## config.mk

```make
export PLATFORM = asap7
export DESIGN_NAME = cla_sub_seq_flat
export DESIGN_NICKNAME = d
export VERILOG_FILES = /design/src/rtl/cla_sub_seq_if.sv /design/src/rtl/cla_sub_seq.sv /design/src/flat_wrapper.sv
export SDC_FILE = /design/constraint.sdc
export NUM_CORES = 1
export LEC_CHECK = 0
export ABC_AREA = 1
export BUFFER_PORTS_ARGS = -buffer_cell BUFx2_ASAP7_75t_R
export CAP_MARGIN = 10
export CORE_MARGIN = 1
export CORE_UTILIZATION = 58
export CORNER = BC
export CTS_CLUSTER_DIAMETER = 25
export CTS_CLUSTER_SIZE = 24
export DETAILED_ROUTE_END_ITERATION = 8
export PLACE_DENSITY = 0.81
export SYNTH_ARGS = -nofsm -noshare
export SYNTH_HDL_FRONTEND = slang
export SYNTH_SLANG_ARGS = --single-unit
```

## constraint.sdc

```tcl
# times in ps, capacitances in fF
create_clock -name clk -period 504 [get_ports clk]
set_input_delay 151.2 -clock clk [delete_from_list [all_inputs] [get_ports clk]]
set_output_delay 151.2 -clock clk [all_outputs]
set_load 1 [all_outputs]
```

## src/rtl/cla_sub_seq_if.sv

```systemverilog
`timescale 1ns/1ps
`default_nettype none
// ============================================================================
// Module   : cla_sub_seq_if
// Brief    : Operand/result handshake bundle for cla_sub_seq. The ovf signal
//            exists only when CLA_SUB_OVF_EN is defined.
// Revision : 1.0 - initial release
// ============================================================================
interface cla_sub_seq_if #(
    parameter int NIBBLES = 4
);
    localparam int WIDTH = 4 * NIBBLES;

    logic             in_valid;
    logic             in_ready;
    logic [WIDTH-1:0] a;
    logic [WIDTH-1:0] b;
    logic             bin;
    logic             out_valid;
    logic             out_ready;
    logic [WIDTH-1:0] diff;
    logic             borrow_out;
    logic             zero;
`ifdef CLA_SUB_OVF_EN
    logic             ovf;
`endif

    modport master (
        output in_valid, a, b, bin, out_ready,
        input  in_ready, out_valid, diff, borrow_out, zero
`ifdef CLA_SUB_OVF_EN
        , input ovf
`endif
    );

    modport slave (
        input  in_valid, a, b, bin, out_ready,
        output in_ready, out_valid, diff, borrow_out, zero
`ifdef CLA_SUB_OVF_EN
        , output ovf
`endif
    );
endinterface
`default_nettype wire

```

## src/rtl/cla_sub_seq.sv

```systemverilog
`timescale 1ns/1ps
`default_nettype none
// ============================================================================
// Module   : cla_sub_seq
// Brief    : Nibble-serial A - B - bin using a 4-bit carry-lookahead slice per
//            cycle, valid/ready on both sides. CLA_SUB_OVF_EN adds signed ovf.
// Revision : 1.0 - initial release
// ============================================================================
module cla_sub_seq #(
    parameter int NIBBLES = 4
) (
    input  wire logic     clk,
    input  wire logic     reset,
    cla_sub_seq_if.slave  bus
);
    localparam int CW = (NIBBLES > 1) ? $clog2(NIBBLES) : 1;

    typedef enum logic [1:0] {
        IDLE = 2'd0,
        RUN  = 2'd1,
        DONE = 2'd2
    } state_t;

    state_t                   r_state;
    state_t                   w_state_next;
    logic [CW-1:0]            r_cnt;
    logic [NIBBLES-1:0][3:0]  r_a;
    logic [NIBBLES-1:0][3:0]  r_b;
    logic [NIBBLES-1:0][3:0]  r_diff;
    logic                     r_carry;
    logic                     r_borrow;
    logic                     r_zero;
    logic [3:0]               w_p;
    logic [3:0]               w_g;
    logic [4:0]               w_c;
    logic [3:0]               w_sum;
    logic [NIBBLES-1:0][3:0]  w_diff_full;
    logic                     w_last;
    logic                     w_accept;
`ifdef CLA_SUB_OVF_EN
    logic                     r_ovf;
`endif

    always_ff @(posedge clk or posedge reset) begin
        if (reset) r_state <= IDLE;
        else       r_state <= w_state_next;
    end

    assign w_last = (r_cnt == CW'(NIBBLES - 1));

    always_comb begin
        w_state_next  = r_state;
        bus.in_ready  = 1'b0;
        bus.out_valid = 1'b0;
        w_accept      = 1'b0;
        case (r_state)
            IDLE: begin
                bus.in_ready = 1'b1;
                if (bus.in_valid) begin
                    w_accept     = 1'b1;
                    w_state_next = RUN;
                end
            end
            RUN: begin
                if (w_last) w_state_next = DONE;
            end
            DONE: begin
                bus.out_valid = 1'b1;
                if (bus.out_ready) w_state_next = IDLE;
            end
            default: w_state_next = IDLE;
        endcase
    end

    // Subtraction as A + ~B + ~bin: the carry register holds the inverted borrow.
    always_comb begin
        w_p    = r_a[r_cnt] ^ ~r_b[r_cnt];
        w_g    = r_a[r_cnt] & ~r_b[r_cnt];
        w_c[0] = r_carry;
        w_c[1] = w_g[0] | (w_p[0] & w_c[0]);
        w_c[2] = w_g[1] | (w_p[1] & w_g[0]) | (w_p[1] & w_p[0] & w_c[0]);
        w_c[3] = w_g[2] | (w_p[2] & w_g[1]) | (w_p[2] & w_p[1] & w_g[0])
               | (w_p[2] & w_p[1] & w_p[0] & w_c[0]);
        w_c[4] = w_g[3] | (w_p[3] & w_g[2]) | (w_p[3] & w_p[2] & w_g[1])
               | (w_p[3] & w_p[2] & w_p[1] & w_g[0])
               | (w_p[3] & w_p[2] & w_p[1] & w_p[0] & w_c[0]);
        w_sum  = w_p ^ w_c[3:0];
        w_diff_full        = r_diff;
        w_diff_full[r_cnt] = w_sum;
    end

    always_ff @(posedge clk or posedge reset) begin
        if (reset) begin
            r_cnt    <= '0;
            r_a      <= '0;
            r_b      <= '0;
            r_diff   <= '0;
            r_carry  <= 1'b0;
            r_borrow <= 1'b0;
            r_zero   <= 1'b0;
`ifdef CLA_SUB_OVF_EN
            r_ovf    <= 1'b0;
`endif
        end else begin
            case (r_state)
                IDLE: begin
                    if (w_accept) begin
                        r_a     <= bus.a;
                        r_b     <= bus.b;
                        r_carry <= ~bus.bin;
                        r_cnt   <= '0;
                    end
                end
                RUN: begin
                    r_diff  <= w_diff_full;
                    r_carry <= w_c[4];
                    if (w_last) begin
                        r_cnt    <= '0;
                        r_borrow <= ~w_c[4];
                        r_zero   <= (w_diff_full == '0);
`ifdef CLA_SUB_OVF_EN
                        r_ovf    <= (r_a[NIBBLES-1][3] != r_b[NIBBLES-1][3])
                                  & (w_sum[3] != r_a[NIBBLES-1][3]);
`endif
                    end else begin
                        r_cnt <= r_cnt + 1'b1;
                    end
                end
                default: ;
            endcase
        end
    end

    assign bus.diff       = r_diff;
    assign bus.borrow_out = r_borrow;
    assign bus.zero       = r_zero;
`ifdef CLA_SUB_OVF_EN
    assign bus.ovf        = r_ovf;
`endif

endmodule
`default_nettype wire

```

## src/flat_wrapper.sv

```systemverilog
// flat-port wrapper written by rule: the top's interface ports become plain ports
module cla_sub_seq_flat 
#(
    parameter int NIBBLES = 4
)
  (clk, reset, bus_in_valid, bus_a, bus_b, bus_bin, bus_out_ready, bus_in_ready, bus_out_valid, bus_diff, bus_borrow_out, bus_zero);
  cla_sub_seq_if #(.NIBBLES(NIBBLES)) bus_i ();
  input  wire logic clk;
  input  wire logic reset;
  input wire logic [$bits(bus_i.in_valid)-1:0] bus_in_valid;
  input wire logic [$bits(bus_i.a)-1:0] bus_a;
  input wire logic [$bits(bus_i.b)-1:0] bus_b;
  input wire logic [$bits(bus_i.bin)-1:0] bus_bin;
  input wire logic [$bits(bus_i.out_ready)-1:0] bus_out_ready;
  output wire logic [$bits(bus_i.in_ready)-1:0] bus_in_ready;
  output wire logic [$bits(bus_i.out_valid)-1:0] bus_out_valid;
  output wire logic [$bits(bus_i.diff)-1:0] bus_diff;
  output wire logic [$bits(bus_i.borrow_out)-1:0] bus_borrow_out;
  output wire logic [$bits(bus_i.zero)-1:0] bus_zero;
  assign bus_i.in_valid = bus_in_valid;
  assign bus_i.a = bus_a;
  assign bus_i.b = bus_b;
  assign bus_i.bin = bus_bin;
  assign bus_i.out_ready = bus_out_ready;
  assign bus_in_ready = bus_i.in_ready;
  assign bus_out_valid = bus_i.out_valid;
  assign bus_diff = bus_i.diff;
  assign bus_borrow_out = bus_i.borrow_out;
  assign bus_zero = bus_i.zero;
  cla_sub_seq #(.NIBBLES(NIBBLES)) u_core (.clk(clk), .reset(reset), .bus(bus_i));
endmodule
```

## asap7_excerpts/config.mk

```make
# From asap7/config.mk (excerpt)
# The design's config.mk overrides what is set with ?=.
export DONT_USE_CELLS          = *x1p*_ASAP7* *xp*_ASAP7*
export DONT_USE_CELLS          += SDF* ICG*
export PLACE_DENSITY ?= 0.60
export MIN_ROUTING_LAYER       ?= M2
export MIN_CLK_ROUTING_LAYER   ?= M4
export MAX_ROUTING_LAYER       ?= M7
```

## asap7_excerpts/tech.lef

```lef
# From asap7/lef/asap7_tech_1x_201209.lef (excerpt)
LAYER M2
  TYPE ROUTING ;
  DIRECTION HORIZONTAL ;
  WIDTH 0.018 ;
  PITCH 0.045 0.036 ;
END M2
LAYER M3
  TYPE ROUTING ;
  DIRECTION VERTICAL ;
  PITCH 0.036 ;
  WIDTH 0.018 ;
END M3
LAYER M4
  TYPE ROUTING ;
  DIRECTION HORIZONTAL ;
  PITCH 0.048 ;
  WIDTH 0.024 ;
END M4
LAYER M5
  TYPE ROUTING ;
  DIRECTION VERTICAL ;
  PITCH 0.048 ;
  WIDTH 0.024 ;
END M5
LAYER M6
  TYPE ROUTING ;
  DIRECTION HORIZONTAL ;
  PITCH 0.064 ;
  WIDTH 0.032 ;
END M6
LAYER M7
  TYPE ROUTING ;
  DIRECTION VERTICAL ;
  PITCH 0.064 ;
  WIDTH 0.032 ;
  TYPE ROUTING ;
  DIRECTION VERTICAL ;
END M7
# From asap7/lef/asap7sc7p5t_28_R_1x_220121a.lef (excerpt)
SITE asap7sc7p5t
  CLASS CORE ;
  SIZE 0.054 BY 0.270 ;
END asap7sc7p5t
```

## asap7_excerpts/setRC.tcl

```tcl
# From asap7/setRC.tcl (excerpt)
# kohm/um and fF/um, for estimates until the routed wires are extracted.
set_layer_rc -layer M2 -resistance 4.62311E-02 -capacitance 1.84542E-01
set_layer_rc -layer M3 -resistance 3.63251E-02 -capacitance 1.53955E-01
set_layer_rc -layer M4 -resistance 2.03083E-02 -capacitance 1.89434E-01
set_layer_rc -layer M5 -resistance 1.93005E-02 -capacitance 1.71593E-01
set_layer_rc -layer M6 -resistance 1.18619E-02 -capacitance 1.76146E-01
set_layer_rc -layer M7 -resistance 1.25311E-02 -capacitance 1.47030E-01
set_wire_rc -signal -resistance 3.23151E-02 -capacitance 1.73323E-01
set_wire_rc -clock -resistance 5.13971E-02 -capacitance 1.44549E-01
```

## asap7_excerpts/cells.lib

```liberty
/* Parts of the Liberty data used for synthesis and timing (excerpt, values as in the source). It
   holds, for a selection of cell families, the type with the most total area after synthesis of the
   first run. Some cells of the worst setup path after layout of the first run are included. Some of
   that path's arcs have their delay table, in full. Of an arc's conditions, only those that set its
   delay on the path are kept. The other tables are samples, cut to their first index points. All
   files have the units and conditions of the first. Everything else is left out. */
/* asap7/lib/NLDM/asap7sc7p5t_AO_RVT_FF_nldm_211120.lib.gz */
library (asap7sc7p5t_AO_RVT_FF_nldm_211120) {
  delay_model : table_lookup;
  capacitive_load_unit (1,ff);
  leakage_power_unit : "1pW";
  time_unit : "1ps";
  voltage_unit : "1V";
  nom_temperature : 0;
  nom_voltage : 0.77;
  operating_conditions (PVT_0P77V_0C) {
    process : 1;
    temperature : 0;
    voltage : 0.77;
  }
  cell (AO21x1_ASAP7_75t_R) {
    area : 0.08748;
    leakage_power () {
      value : 82.0151;
    }
    pin (Y) {
      direction : output;
      function : "(A1 * A2) + (B)";
    }
    pin (A1) {
      direction : input;
      capacitance : 0.620008;
    }
    pin (A2) {
      direction : input;
      capacitance : 0.634173;
    }
    pin (B) {
      direction : input;
      capacitance : 0.634463;
    }
  }
}
/* asap7/lib/NLDM/asap7sc7p5t_SIMPLE_RVT_FF_nldm_211120.lib.gz */
library (asap7sc7p5t_SIMPLE_RVT_FF_nldm_250407) {
  lu_table_template (delay_template_7x7) {
    variable_1 : input_net_transition;
    variable_2 : total_output_net_capacitance;
  }
  power_lut_template (power_template_7x7) {
    variable_1 : input_transition_time;
    variable_2 : total_output_net_capacitance;
  }
  cell (FAx1_ASAP7_75t_R) {
    area : 0.20412;
    pin (CON) {
      direction : output;
      function : "(!A * !B) + (!A * !CI) + (!B * !CI)";
      timing () {
        related_pin : "B";
        timing_sense : negative_unate;
        timing_type : combinational;
        when : "(A * !CI)";
        cell_fall (delay_template_7x7) {
          index_1 ("5, 10, 20, 40, 80, 160, 320");
          index_2 ("0.72, 1.44, 2.88, 5.76, 11.52, 23.04, 46.08");
          values ( \
            "12.1861, 15.2073, 21.0889, 32.6636, 55.6638, 101.554, 193.231", \
            "13.5649, 16.6264, 22.5406, 34.1489, 57.1813, 103.072, 194.743", \
            "16.4631, 19.5495, 25.5166, 37.1757, 60.2426, 106.16, 197.9", \
            "20.6092, 24.6017, 31.4497, 43.2832, 66.3856, 112.353, 204.113", \
            "25.8589, 31.0732, 40.0173, 54.7213, 78.7286, 124.796, 216.546", \
            "32.4544, 39.1303, 50.9079, 70.1177, 100.903, 149.663, 241.499", \
            "40.5591, 49.2932, 64.423, 89.4642, 129.897, 192.978, 291.575" \
          );
        }
      }
    }
    pin (SN) {
      direction : output;
      function : "(A * B * !CI) + (A * !B * CI) + (!A * B * CI) + (!A * !B * !CI)";
    }
    pin (A) {
      direction : input;
      capacitance : 2.04328;
    }
    pin (B) {
      direction : input;
      capacitance : 2.24198;
    }
    pin (CI) {
      direction : input;
      capacitance : 1.65129;
    }
  }
  cell (NOR2x1_ASAP7_75t_R) {
    area : 0.08748;
    cell_leakage_power : 45.8729;
    leakage_power () {
      value : 45.8729;
    }
    pin (Y) {
      direction : output;
      function : "(!A * !B)";
      timing () {
        related_pin : "B";
        timing_sense : negative_unate;
        timing_type : combinational;
        cell_fall (delay_template_7x7) {
          index_1 ("5, 10, 20, 40, 80, 160, 320");
          index_2 ("0.72, 1.44, 2.88, 5.76, 11.52, 23.04, 46.08");
          values ( \
            "5.76459, 7.58798, 11.061, 17.8188, 31.1867, 57.8425, 111.108", \
            "7.09374, 9.07232, 12.5792, 19.3799, 32.7821, 59.4597, 112.744", \
            "8.81029, 11.4265, 15.6103, 22.5113, 35.9617, 62.696, 115.993", \
            "11.1162, 14.5169, 20.0074, 28.5541, 42.3803, 69.1332, 122.453", \
            "14.1667, 18.6409, 25.8586, 37.1815, 54.4579, 82.1005, 135.469", \
            "18.2503, 24.149, 33.5791, 48.4299, 71.3225, 106.142, 161.47", \
            "23.5388, 31.4111, 43.8414, 63.4648, 93.5587, 139.744, 209.659" \
          );
        }
      }
      internal_power () {
        related_pin : "B";
        rise_power (power_template_7x7) {
          index_1 ("5, 10");
          index_2 ("0.72, 1.44, 2.88");
          values ( \
            "0.582777, 0.596245, 0.607077", \
            "0.567803, 0.578972, 0.593691" \
          );
        }
      }
    }
    pin (A) {
      direction : input;
      capacitance : 1.08944;
    }
    pin (B) {
      direction : input;
      capacitance : 1.10419;
    }
  }
}
/* asap7/lib/NLDM/asap7sc7p5t_SEQ_RVT_FF_nldm_220123.lib */
library (asap7sc7p5t_SEQ_RVT_FF_nldm_220123) {
  lu_table_template (delay_template_7x7) {
    variable_1 : input_net_transition;
    variable_2 : total_output_net_capacitance;
  }
  power_lut_template (passive_power_template_7x1) {
    variable_1 : input_transition_time;
  }
  cell (DFFASRHQNx1_ASAP7_75t_R) {
    area : 0.37908;
    leakage_power () {
      value : 190.671;
    }
    pin (QN) {
      direction : output;
      function : "IQN";
      timing () {
        related_pin : "CLK";
        timing_sense : non_unate;
        timing_type : rising_edge;
        cell_rise (delay_template_7x7) {
          index_1 ("5, 10, 20, 40, 80, 160, 320");
          index_2 ("0.72, 1.44, 2.88, 5.76, 11.52, 23.04, 46.08");
          values ( \
            "36.9439, 40.4758, 46.3054, 55.9834, 72.4464, 103.23, 163.707", \
            "38.459, 42.001, 47.8334, 57.5094, 74.0094, 104.727, 165.441", \
            "41.1668, 44.7092, 50.5411, 60.2201, 76.7139, 107.432, 168.159", \
            "45.1073, 48.6359, 54.4694, 64.1477, 80.6348, 111.372, 172.001", \
            "50.24, 53.786, 59.6159, 69.2883, 85.7843, 116.456, 177.253", \
            "56.9003, 60.432, 66.263, 75.9417, 92.3965, 123.158, 183.723", \
            "64.9872, 68.507, 74.3301, 83.9773, 100.474, 131.281, 191.669" \
          );
        }
      }
    }
    pin (CLK) {
      direction : input;
      capacitance : 0.503152;
      internal_power () {
        when : "(!D * !RESETN * !SETN * !QN)";
        rise_power (passive_power_template_7x1) {
          index_1 ("5, 10");
          values ( \
            "0.3345, 0.32966" \
          );
        }
      }
    }
    pin (D) {
      direction : input;
      capacitance : 0.623429;
    }
    pin (RESETN) {
      direction : input;
      capacitance : 0.802909;
    }
    pin (SETN) {
      direction : input;
      capacitance : 1.16446;
    }
    ff (IQN,IQNN) {
      clear : "!SETN";
      clocked_on : "CLK";
      next_state : "!D";
      preset : "!RESETN";
    }
  }
}
```

Use of the excerpt's cells after synthesis of the first run --
Cells by type:
- DFFASRHQNx1 | count 55, area of all instances 20.849 um^2
- NOR2x1 | count 72, area of all instances 6.299 um^2
- AO21x1 | count 51, area of all instances 4.461 um^2
- FAx1 | count 2, area of all instances 0.408 um^2
- other types (27) | count 176, area of all instances 16.709 um^2
- total | count 356, area of all instances 48.726 um^2

Slew, load and delay along the final worst setup path of the first run --
With extracted wires. A load is pins plus wire; the timer also models wire resistance, so a delay can differ from the table's value at that load.
Launch: kind register -> register, clock arrival at the launching flip-flop 41.5 ps
Arcs:
- DFFASRHQNx1 | timing arc CLK->QN, edges rise->rise, input wire delay 0.0 ps, input transition 35.0 ps, fanout 6, output load 13.06 fF, cell delay 83.3 ps
- NOR2x2 | timing arc A->Y, edges rise->fall, input wire delay 0.9 ps, input transition 88.3 ps, fanout 7, output load 9.41 fF, cell delay 36.1 ps
- INVx2 | timing arc A->Y, edges fall->rise, input wire delay 0.6 ps, input transition 46.0 ps, fanout 8, output load 7.16 fF, cell delay 24.3 ps
- OA22x2 | timing arc B1->Y, edges rise->rise, input wire delay 0.7 ps, input transition 32.3 ps, fanout 1, output load 0.80 fF, cell delay 20.5 ps
- OA21x2 | timing arc B->Y, edges rise->rise, input wire delay 0.1 ps, input transition 7.3 ps, fanout 1, output load 1.01 fF, cell delay 15.9 ps
- OA21x2 | timing arc B->Y, edges rise->rise, input wire delay 0.1 ps, input transition 8.6 ps, fanout 1, output load 2.27 fF, cell delay 18.3 ps
- FAx1 | timing arc B->CON, edges rise->fall, input wire delay 0.1 ps, input transition 12.2 ps, fanout 1, output load 0.74 fF, cell delay 14.3 ps
- INVx1 | timing arc A->Y, edges fall->rise, input wire delay 0.0 ps, input transition 21.1 ps, fanout 3, output load 4.55 fF, cell delay 20.7 ps
- FAx1 | timing arc CI->SN, edges rise->rise, input wire delay 0.2 ps, input transition 31.6 ps, fanout 5, output load 5.16 fF, cell delay 86.0 ps
- NOR2x1 | timing arc A->Y, edges rise->fall, input wire delay 0.6 ps, input transition 108.5 ps, fanout 1, output load 0.75 fF, cell delay 20.3 ps
- AO21x1 | timing arc B->Y, edges fall->fall, input wire delay 0.1 ps, input transition 23.5 ps, fanout 2, output load 2.70 fF, cell delay 24.2 ps
- NAND3x1 | timing arc C->Y, edges fall->rise, input wire delay 0.2 ps, input transition 17.7 ps, fanout 1, output load 1.61 fF, cell delay 17.6 ps
- NOR3x1 | timing arc A->Y, edges rise->fall, input wire delay 0.1 ps, input transition 20.6 ps, fanout 1, output load 1.54 fF, cell delay 12.8 ps
- OAI21x1 | timing arc B->Y, edges fall->rise, input wire delay 0.1 ps, input transition 17.0 ps, fanout 1, output load 1.13 fF, cell delay 7.9 ps
- NOR2x1 | timing arc B->Y, edges rise->fall, input wire delay 0.0 ps, input transition 14.8 ps, fanout 1, output load 1.30 fF, cell delay 9.7 ps
- NAND3x1 | timing arc C->Y, edges fall->rise, input wire delay 0.0 ps, input transition 13.5 ps, fanout 1, output load 1.14 fF, cell delay 14.9 ps
- OAI21x1 | timing arc A2->Y, edges rise->fall, input wire delay 0.1 ps, input transition 17.4 ps, fanout 1, output load 0.66 fF, cell delay 7.9 ps
End of the path: arrival time 480.4 ps, data required time 544.2 ps, slack 63.8 ps

==> reports/metrics.yaml, run 1 <==
drv_slew: 0
cp.buffers_inverters: 2
crit_type: "reg -> reg"
die_area_um2: 125
hold_start: "u_core.bus.borrow_out"
synth.distinct_cells: 31
reg2reg_to: "u_core.bus.zero"
startpoint_type: "flop"
yosysMostFrequentCell: "NOR2x1"
crit_slowest_cell: "FAx1"
fin_setup_tns_ps: 0
core_um2: 81.3
drt_iter0_markers: 99
yosysTopAreaCell: "DFFASRHQNx1"
rsz0062_at_grt: "no"
drc_errors: 0
r2r-start: "u_core.r_cnt[1]"
hold_path_end: "u_core.bus.borrow_out"
viasPerCell: 6.21
rows: 33
fin_cells: 531
nFillCells: 436
async_flop_share_pct: 100
syn_area_per_cell_um2: 0.137
cts_hold_buf: 0
skew_ps: 5.87
htree_levels: 2
arrival_ps: 480
final_nets: 503
reg2reg_depth: 16
wire_per_inst_um: 1.64
hpwlAfterDp_um: 688
synth_seq_cells: 55
cts-root-buf: "BUFx2"
worstPathCellList: "NOR2x2 > INVx2 > OA22x2 > OA21x2 > OA21x2 > FAx1 > INVx1 > FAx1 > NOR2x1 > AO21x1 > NAND3x1 > NOR3x1 > OAI21x1 > NOR2x1 > NAND3x1 > OAI21x1"
netlist_area_um2: 48.7
yosys_warnings: 1
cp-end-kind: "flop"
die_h_um: 11.2
r2r_slack_ps: 64
grt_usage_pct: 8.95
hold_viol: 0
hold_class: "reg -> reg"
dp_cells: 523
maxCapViolCount: 0
outcome: "completed"
diodes: 0
fin_crit_sh_pct: 87.3
synth_top_area_share_pct: 42.8
synthTopCellsByCount: "NOR2x1 (72), DFFASRHQNx1 (55), AO21x1 (51)"
worst_slew_pin_slew_ps: 219
drtAntennaViolNets: 0
grt_overflow: 0
max_slew_margin_pct: 31.5
grt_pass1_wl_um: 1440
vias: 3295
cts_setup_buffers: 0
drive_above_1_share_pct: 23.0
period_needed_ps: 440
required_ps: 544
worst-path-max-fanout: 8
clk_pin_slew_ps: 37
die-width_um: 11.2
ys_seq_area_share_pct: 42.8
cts_resized: 0
cts_buffers: 5
cpLargestDelayFamily: "simple AND/OR/NAND/NOR gates"
place.gp.congestion: 0.571
synth_flop_cell: "DFFASRHQNx1"
slowest_delay_ps: 86
io_pins: 57
clock-sinks: 55
start_util_pct: 59.9
firstDrtPassIters: 3
wl_um: 871
max_freq_mhz: 2270
setup_viol: 0
hold_depth: 1
io_buffers: 56
grt_pass1_vias: 3063
insertion_delay_ps: 44
post_synth_inst_count: 356
clock_path_buffers: 2
cts_tree: "built"
synth.area.top_cells: "DFFASRHQNx1 (43%), NOR2x1 (13%), AO21x1 (9.2%)"
grt_max_degree: 66
syn2layout_area_growth_pct: 16.4
## logic make-up after synthesis
logic type	after synthesis	share of synthesized area, %
adder cells (fa/ha/maj)	2	0.838
AO/OA/AOI/OAI	107	22.9
XOR/XNOR	3	1.02
buffers and inverters	63	8.11
other	1	0.0898
flip-flops	55	42.8
AND/OR/NAND/NOR	125	24.2
## flip-flops by register name, summed over array words and instances, names as in the netlist
signal                 flops
u_core.r_carry             1
u_core.r_state             2
u_core.bus.zero            1
u_core.bus.diff           16
u_core.r_cnt               2
u_core.r_a                16
u_core.r_b                16
u_core.bus.borrow_out      1
## routing by layer
| layer | GRT usage (%) | wire, um |
|---|---|---|
| M2 | 20.8 | 327 |
| M3 | 17.9 | 434 |
| M4 | 2.79 | 77 |
| M5 | 2.23 | 31 |
| M6 | 0 | 0 |
| M7 | 0 | 0 |
## worst register-to-register path: cells and delay by family (launching register included)
kind	cells	stage delay [ps]
buffers and inverters	2	46
adder cells (fa/ha/maj)	2	101
flip-flops	1	83
AND/OR/NAND/NOR	6	113
AO/OA/AOI/OAI	6	96
## worst max-delay path by stage
stage	startpoint	cells past startpoint	endpoint	slack, ps
5_1_grt	u_core.r_cnt[1]	16	u_core.bus.zero	49
3_3_place_gp	u_core.r_cnt[1]	16	u_core.bus.zero	77
3_5_place_dp	u_core.r_cnt[1]	16	u_core.bus.zero	69
4_1_cts	u_core.r_cnt[1]	16	u_core.bus.zero	66
6_report	u_core.r_cnt[1]	16	u_core.bus.zero	64
2_1_floorplan	u_core.r_cnt[1]	17	u_core.bus.zero	125
## per-stage QoR
step / setup WS [ps] / util [%] / hold slack, ps / cell area (um^2)
after detailed placement: 68.6 / 68.7 / 38.7 / 55.9
after CTS: 65.6 / 69.8 / 39.3 / 56.7
after floorplan: 125 / - / 36.9 / 51.1
after global placement: 76.6 / 68.7 / 38.2 / 55.9
final: 63.8 / 69.8 / 38.9 / 56.7
after global routing: 49.4 / 69.8 / 39.9 / 56.7
## layout by cell type (no fill, tap or decap), types with 4 or more instances in the layout
cell type	count
TIEHIx1	55
AND2x2	6
OA22x2	4
AOI21x1	15
NAND2x1	31
NAND2x2	6
NOR2x1	72
INVx1	46
DFFASRHQNx1	55
OA21x2	9
AO21x1	51
BUFx2	61
OAI21x1	16
NOR2x2	4
## final cells by class
cell class                      count  area [um^2]  share of cell area, %
Clock buffer                        7        0.773                   1.36
Clock inverter                      1       0.0729                  0.129
Inverter                           51         2.46                   4.34
Multi-Input combinational cell    237         23.9                   42.1
Sequential cell                    55         20.8                   36.8
Tap cell                           66         1.92                   3.39
Tie cell                           55         2.41                   4.24
Timing Repair Buffer               59         4.34                   7.66
Power of run 1 is not shown: default switching activity piles up to over one toggle a cycle in this logic, so the estimate is an artifact.
==> inputs of run 2 (changes only) <==
--- a/config.mk
+++ b/config.mk
@@ -8,12 +8,13 @@
 export ABC_AREA = 1
 export BUFFER_PORTS_ARGS = -buffer_cell BUFx2_ASAP7_75t_R
 export CAP_MARGIN = 10
-export CORE_MARGIN = 1
+export CORE_MARGIN = 1.2
 export CORE_UTILIZATION = 58
 export CORNER = BC
 export CTS_CLUSTER_DIAMETER = 25
 export CTS_CLUSTER_SIZE = 24
 export DETAILED_ROUTE_END_ITERATION = 8
+export GPL_ROUTABILITY_DRIVEN = 1
 export PLACE_DENSITY = 0.81
 export SYNTH_ARGS = -nofsm -noshare
 export SYNTH_HDL_FRONTEND = slang
==> constraint.sdc (replaced) <==
# times in ps, capacitances in fF
create_clock -name clk -period 504 [get_ports clk]
set_input_delay 75.6 -clock clk [delete_from_list [all_inputs] [get_ports clk]]
set_output_delay 75.6 -clock clk [all_outputs]
set_load 1 [all_outputs]
==> run 2 against run 1 <==
Flip-flop and latch count did not move. Global-route usage fell by 0.54 points. Critical path depth did not move. Worst setup slack got worse by 4.0 ps. Worst hold slack got worse by 1.6 ps. Via count barely moved. Die area rose by 7.3%. Routed wire length rose by 3.3%. Clock-buffer cell count fell by 1. Critical path type unchanged. Core utilization rose by 0.27 points.
==> reports/metrics.yaml, run 2 (synthesis gave the netlist of run 1 again) <==
max_slew_margin_pct: 30.4  # -1.1 points
cts_hold_buf: 0  # unchanged
io_buffers: 56  # unchanged
final_nets: 503  # unchanged
required_ps: 545  # about the same
syn2layout_area_growth_pct: 16.2
hold_class: "in -> reg"
grt_pass1_wl_um: 1490  # +3.3%
die-width_um: 11.6  # +3.6%
cts-root-buf: "BUFx2"
cp-end-kind: "flop"
holdWs_ps: 37.3  # -1.64 ps
clock_path_buffers: 2  # unchanged
cts_buffers: 5  # unchanged
die_h_um: 11.6  # +3.6%
drtAntennaViolNets: 0  # unchanged
m2_length_um: 343  # +4.9%
layout_commonest_cell: "NOR2x1"
outcome: "completed"
htree_levels: 2  # unchanged
wl_m3_um: 441  # +1.6%
die_area_um2: 134  # +7.3%
vias: 3298  # +0.091%
core_um2: 80.8  # -0.59%
startpoint_type: "flop"
rsz0062_at_grt: "no"
worst-path-max-fanout: 8  # unchanged
place.gp.congestion: 0.593  # +3.9%
cts_resized: 0  # unchanged
drt_iter0_markers: 73  # -26%
maxCapViolCount: 0  # unchanged
start_util_pct: 60.3  # +0.36 points
drv_slew: 0  # unchanged
firstDrtPassIters: 3  # unchanged
fin_util_pct: 70.0  # +0.27 points
fin_setup_tns_ps: 0  # unchanged
grt_overflow: 0  # unchanged
hpwlAfterDp_um: 718  # +4.4%
fin_crit_sh_pct: 88.1  # +0.79 points
grt_pass1_vias: 3080  # +0.56%
rows: 33  # unchanged
grt_usage_pct: 8.41  # -0.54 points
wl_um: 900  # +3.3%
io_pins: 57  # unchanged
drc_errors: 0  # unchanged
arrival_ps: 485  # +5 ps
worst_slew_pin_slew_ps: 223  # +3.50 ps
setup_viol: 0  # unchanged
grt_max_degree: 66  # unchanged
max_freq_mhz: 2250  # -0.89%
place_area_um2: 55.9  # unchanged
clk_pin_slew_ps: 41  # +4 ps
insertion_delay_ps: 46  # +2 ps
drive_above_1_share_pct: 23.0  # unchanged
viasPerCell: 6.21  # about the same
crit_type: "reg -> reg"
period_needed_ps: 444  # +3.96 ps
wire_per_inst_um: 1.69  # +3.3%
cts_tree: "built"
final_cell_mix: "NOR2x1 (72), BUFx2 (61), DFFASRHQNx1 (55), TIEHIx1 (55), AO21x1 (51)"
cts_setup_buffers: 0  # unchanged
finalInstanceArea_um2: 56.6  # -0.21%
clock-sinks: 55  # unchanged
hold_viol: 0  # unchanged
wl_m4_um: 73  # -5.2%
diodes: 0  # unchanged
skew_ps: 6.50  # +0.635 ps
## run 2: metrics by stage
stage | setup slack [ps] | instances
after floorplan | 125 | 410
after global placement | 75.2 | 523
after detailed placement | 67.6 | 523
after CTS | 60.7 | 531
after global routing | 38.9 | 531
final | 59.9 | 531
## run 2: critical path, stage by stage (launching register included)
cell and delay, ps:
DFFASRHQNx1 84, NOR2x2 36, INVx2 24, OA22x2 20
OA21x2 15, OA21x2 18, FAx1 14, INVx1 21
FAx1 89, NOR2x1 21, AO21x1 25, NAND3x1 16
NOR3x1 13, OAI21x1 8, NOR2x1 10, NAND3x1 15
OAI21x1 8
## run 2: final timing paths
path / slack [ps] / from / end / cells after the start
worst max-delay path: 60 / u_core.r_cnt[1] / u_core.bus.zero / 16
worst min-delay path: 37 / bus_b[12] / u_core.r_b[12] / 2
worst max register to register: 60 / u_core.r_cnt[1] / u_core.bus.zero / 16
worst min register to register: 39 / u_core.bus.borrow_out / u_core.bus.borrow_out / 1
max in group asynchronous: 355 / reset / u_core.bus.zero / 3
min in group asynchronous: 65 / reset / u_core.r_b[13] / 2
## run 2: per-layer routing
| layer | global-route usage, % | vias up | share of wire (%) |
|---|---|---|---|
| M2 | 20.2 | 1775 | 38 |
| M3 | 16.1 | 197 | 49 |
| M1 | - | 1287 | - |
| M5 | 2.81 | 0 | 4.7 |
| M6 | 0 | 0 | 0 |
| M4 | 2.19 | 39 | 8.1 |
| M7 | 0 | - | 0 |
## run 2: final cells by class
| class | instances | area [um^2] |
|---|---|---|
| fillers | 448 | 24.2 |
| clock buffers | 6 | 0.539 |
| multi-input cells | 237 | 23.9 |
| clock inverters | 2 | 0.190 |
| tie cells | 55 | 2.41 |
| well taps | 66 | 1.92 |
| inverters | 51 | 2.46 |
| flip-flops and latches | 55 | 20.8 |
| repair buffers | 59 | 4.34 |
Power of run 2 is left out for the same reason.
==> inputs of run 3 (changes only) <==
--- a/config.mk
+++ b/config.mk
@@ -12,10 +12,10 @@
 export CORE_UTILIZATION = 58
 export CORNER = BC
 export CTS_CLUSTER_DIAMETER = 25
-export CTS_CLUSTER_SIZE = 24
+export CTS_CLUSTER_SIZE = 12
 export DETAILED_ROUTE_END_ITERATION = 8
 export GPL_ROUTABILITY_DRIVEN = 1
-export PLACE_DENSITY = 0.81
+export PLACE_DENSITY = 0.82
 export SYNTH_ARGS = -nofsm -noshare
 export SYNTH_HDL_FRONTEND = slang
 export SYNTH_SLANG_ARGS = --single-unit
==> run 3 against run 2 <==
Maximum frequency shrank 0.14%. Global-route usage shrank 0.20 points. Routed wire length shrank 1.4%. Register-to-register slack is essentially flat. Sequential share of layout area is essentially flat. Critical endpoint unchanged. First-iteration DRC count grew 2.7%. Via count grew 0.49%. Highest routed layer unchanged. Largest cell class unchanged. Cell count is the same. Worst hold slack gained 0.44 ps. Core utilization is essentially flat. Critical path depth is the same. Flip-flop and latch count is the same.
==> reports/metrics.yaml, run 3 (synthesis gave the netlist of run 1 again) <==
outcome: "completed"
clk_pin_slew_ps: 40  # about the same
final_nets: 503  # unchanged
slowest_delay_ps: 88  # about the same
vias: 3314  # +0.49%
cts_buffers: 5  # unchanged
rows: 33  # unchanged
firstDrtPassIters: 2  # -1
max_freq_mhz: 2250  # -0.14%
max_slew_margin_pct: 32.9  # +2.5 points
drive_above_1_share_pct: 23.0  # unchanged
grt_overflow: 0  # unchanged
routed.top_layer: "M5"
cp-end-kind: "flop"
cts_setup_buffers: 0  # unchanged
maxCapViolCount: 0  # unchanged
io_buffers: 56  # unchanged
io_pins: 57  # unchanged
core_um2: 80.8  # unchanged
worst_slew_pin_slew_ps: 215  # -8.09 ps
die_area_um2: 134  # unchanged
skew_ps: 6.48  # -0.0229 ps
place.gp.congestion: 0.597  # +0.73%
cts-root-buf: "BUFx2"
drv_slew: 0  # unchanged
wl_m4_um: 88  # +21%
startpoint_type: "flop"
required_ps: 544  # about the same
fin_crit_sh_pct: 88.2  # +0.12 points
m2_length_um: 340  # -0.87%
holdWs_ps: 37.7  # +0.440 ps
viasPerCell: 6.24  # +0.49%
period_needed_ps: 445  # +0.616 ps
drc_errors: 0  # unchanged
place_area_um2: 55.9  # unchanged
arrival_ps: 485  # about the same
setup_viol: 0  # unchanged
cts_resized: 0  # unchanged
wl_m3_um: 413  # -6.3%
diodes: 0  # unchanged
syn2layout_area_growth_pct: 16.2  # about the same
hold_viol: 0  # unchanged
wire_per_inst_um: 1.67  # -1.4%
clock_path_buffers: 2  # unchanged
rsz0062_at_grt: "no"
worst-path-max-fanout: 8  # unchanged
finalInstanceArea_um2: 56.6  # about the same
die-width_um: 11.6  # unchanged
htree_levels: 2  # unchanged
crit_slowest_cell: "FAx1"
hold_class: "in -> reg"
insertion_delay_ps: 46  # about the same
start_util_pct: 60.3  # unchanged
wl_um: 887  # -1.4%
cts_tree: "built"
drtAntennaViolNets: 0  # unchanged
clock-sinks: 55  # unchanged
crit_type: "reg -> reg"
fin_setup_tns_ps: 0  # unchanged
worstPathCellList: "NOR2x2 > INVx2 > OA22x2 > OA21x2 > OA21x2 > FAx1 > INVx1 > FAx1 > NOR2x1 > AO21x1 > NAND3x1 > NOR3x1 > OAI21x1 > NOR2x1 > NAND3x1 > OAI21x1"
drt_iter0_markers: 75  # +2.7%
grt_pass1_wl_um: 1470  # -1.3%
final_cell_mix: "NOR2x1 (72), BUFx2 (61), DFFASRHQNx1 (55), TIEHIx1 (55), AO21x1 (51)"
grt_usage_pct: 8.21  # -0.20 points
grt_pass1_vias: 3119  # +1.3%
hpwlAfterDp_um: 710  # -1.1%
grt_max_degree: 66  # unchanged
cts_hold_buf: 0  # unchanged
die_h_um: 11.6  # unchanged
layout_commonest_cell: "NOR2x1"
==> run 3: path summary, 6_finish.rpt <==
check,startpoint,to,slack (ps),cells after the start
max,u_core.r_cnt[1],u_core.bus.zero,59,16
min,bus_a[6],u_core.r_a[6],38,2
max reg2reg,u_core.r_cnt[1],u_core.bus.zero,59,16
min reg2reg,u_core.bus.borrow_out,u_core.bus.borrow_out,39,1
max in group asynchronous,reset,u_core.r_a[14],333,3
min in group asynchronous,reset,u_core.bus.diff[7],79,2
==> run 3: critical path: cells and delay by family, from the launching register on <==
kind | cells | cell delay (ps)
AOI/OAI and AO/OA | 6 | 94
and+or+nand+nor | 6 | 112
DFF | 1 | 84
buffers and inverters | 2 | 45
adders and majority gates | 2 | 103
==> run 3: area by class of cell <==
class / instances / area, um^2
fill: 462 / 24.2
multi-input combinational: 237 / 23.9
sequential: 55 / 20.8
timing repair buffer: 59 / 4.34
inverter: 51 / 2.46
tie: 55 / 2.41
tap: 66 / 1.92
clock buffer: 6 / 0.539
clock inverter: 2 / 0.175
==> run 3: layer usage <==
metal	up-vias	global-route usage (%)
M1	1287	-
M2	1784	19.8
M5	0	2.87
M4	42	2.46
M3	201	15.4
M6	0	0
M7	-	0
==> run 3: through the flow <==
stage / setup WS [ps] / instances / util, %
after global placement: 76.0 / 523 / 69.1
final: 59.3 / 531 / 70.0
after CTS: 58.9 / 531 / 70.0
after detailed placement: 66.4 / 523 / 69.1
after global routing: 39.8 / 531 / 70.0
after floorplan: 125 / 410 / -
Power of run 3 is left out for the same reason.
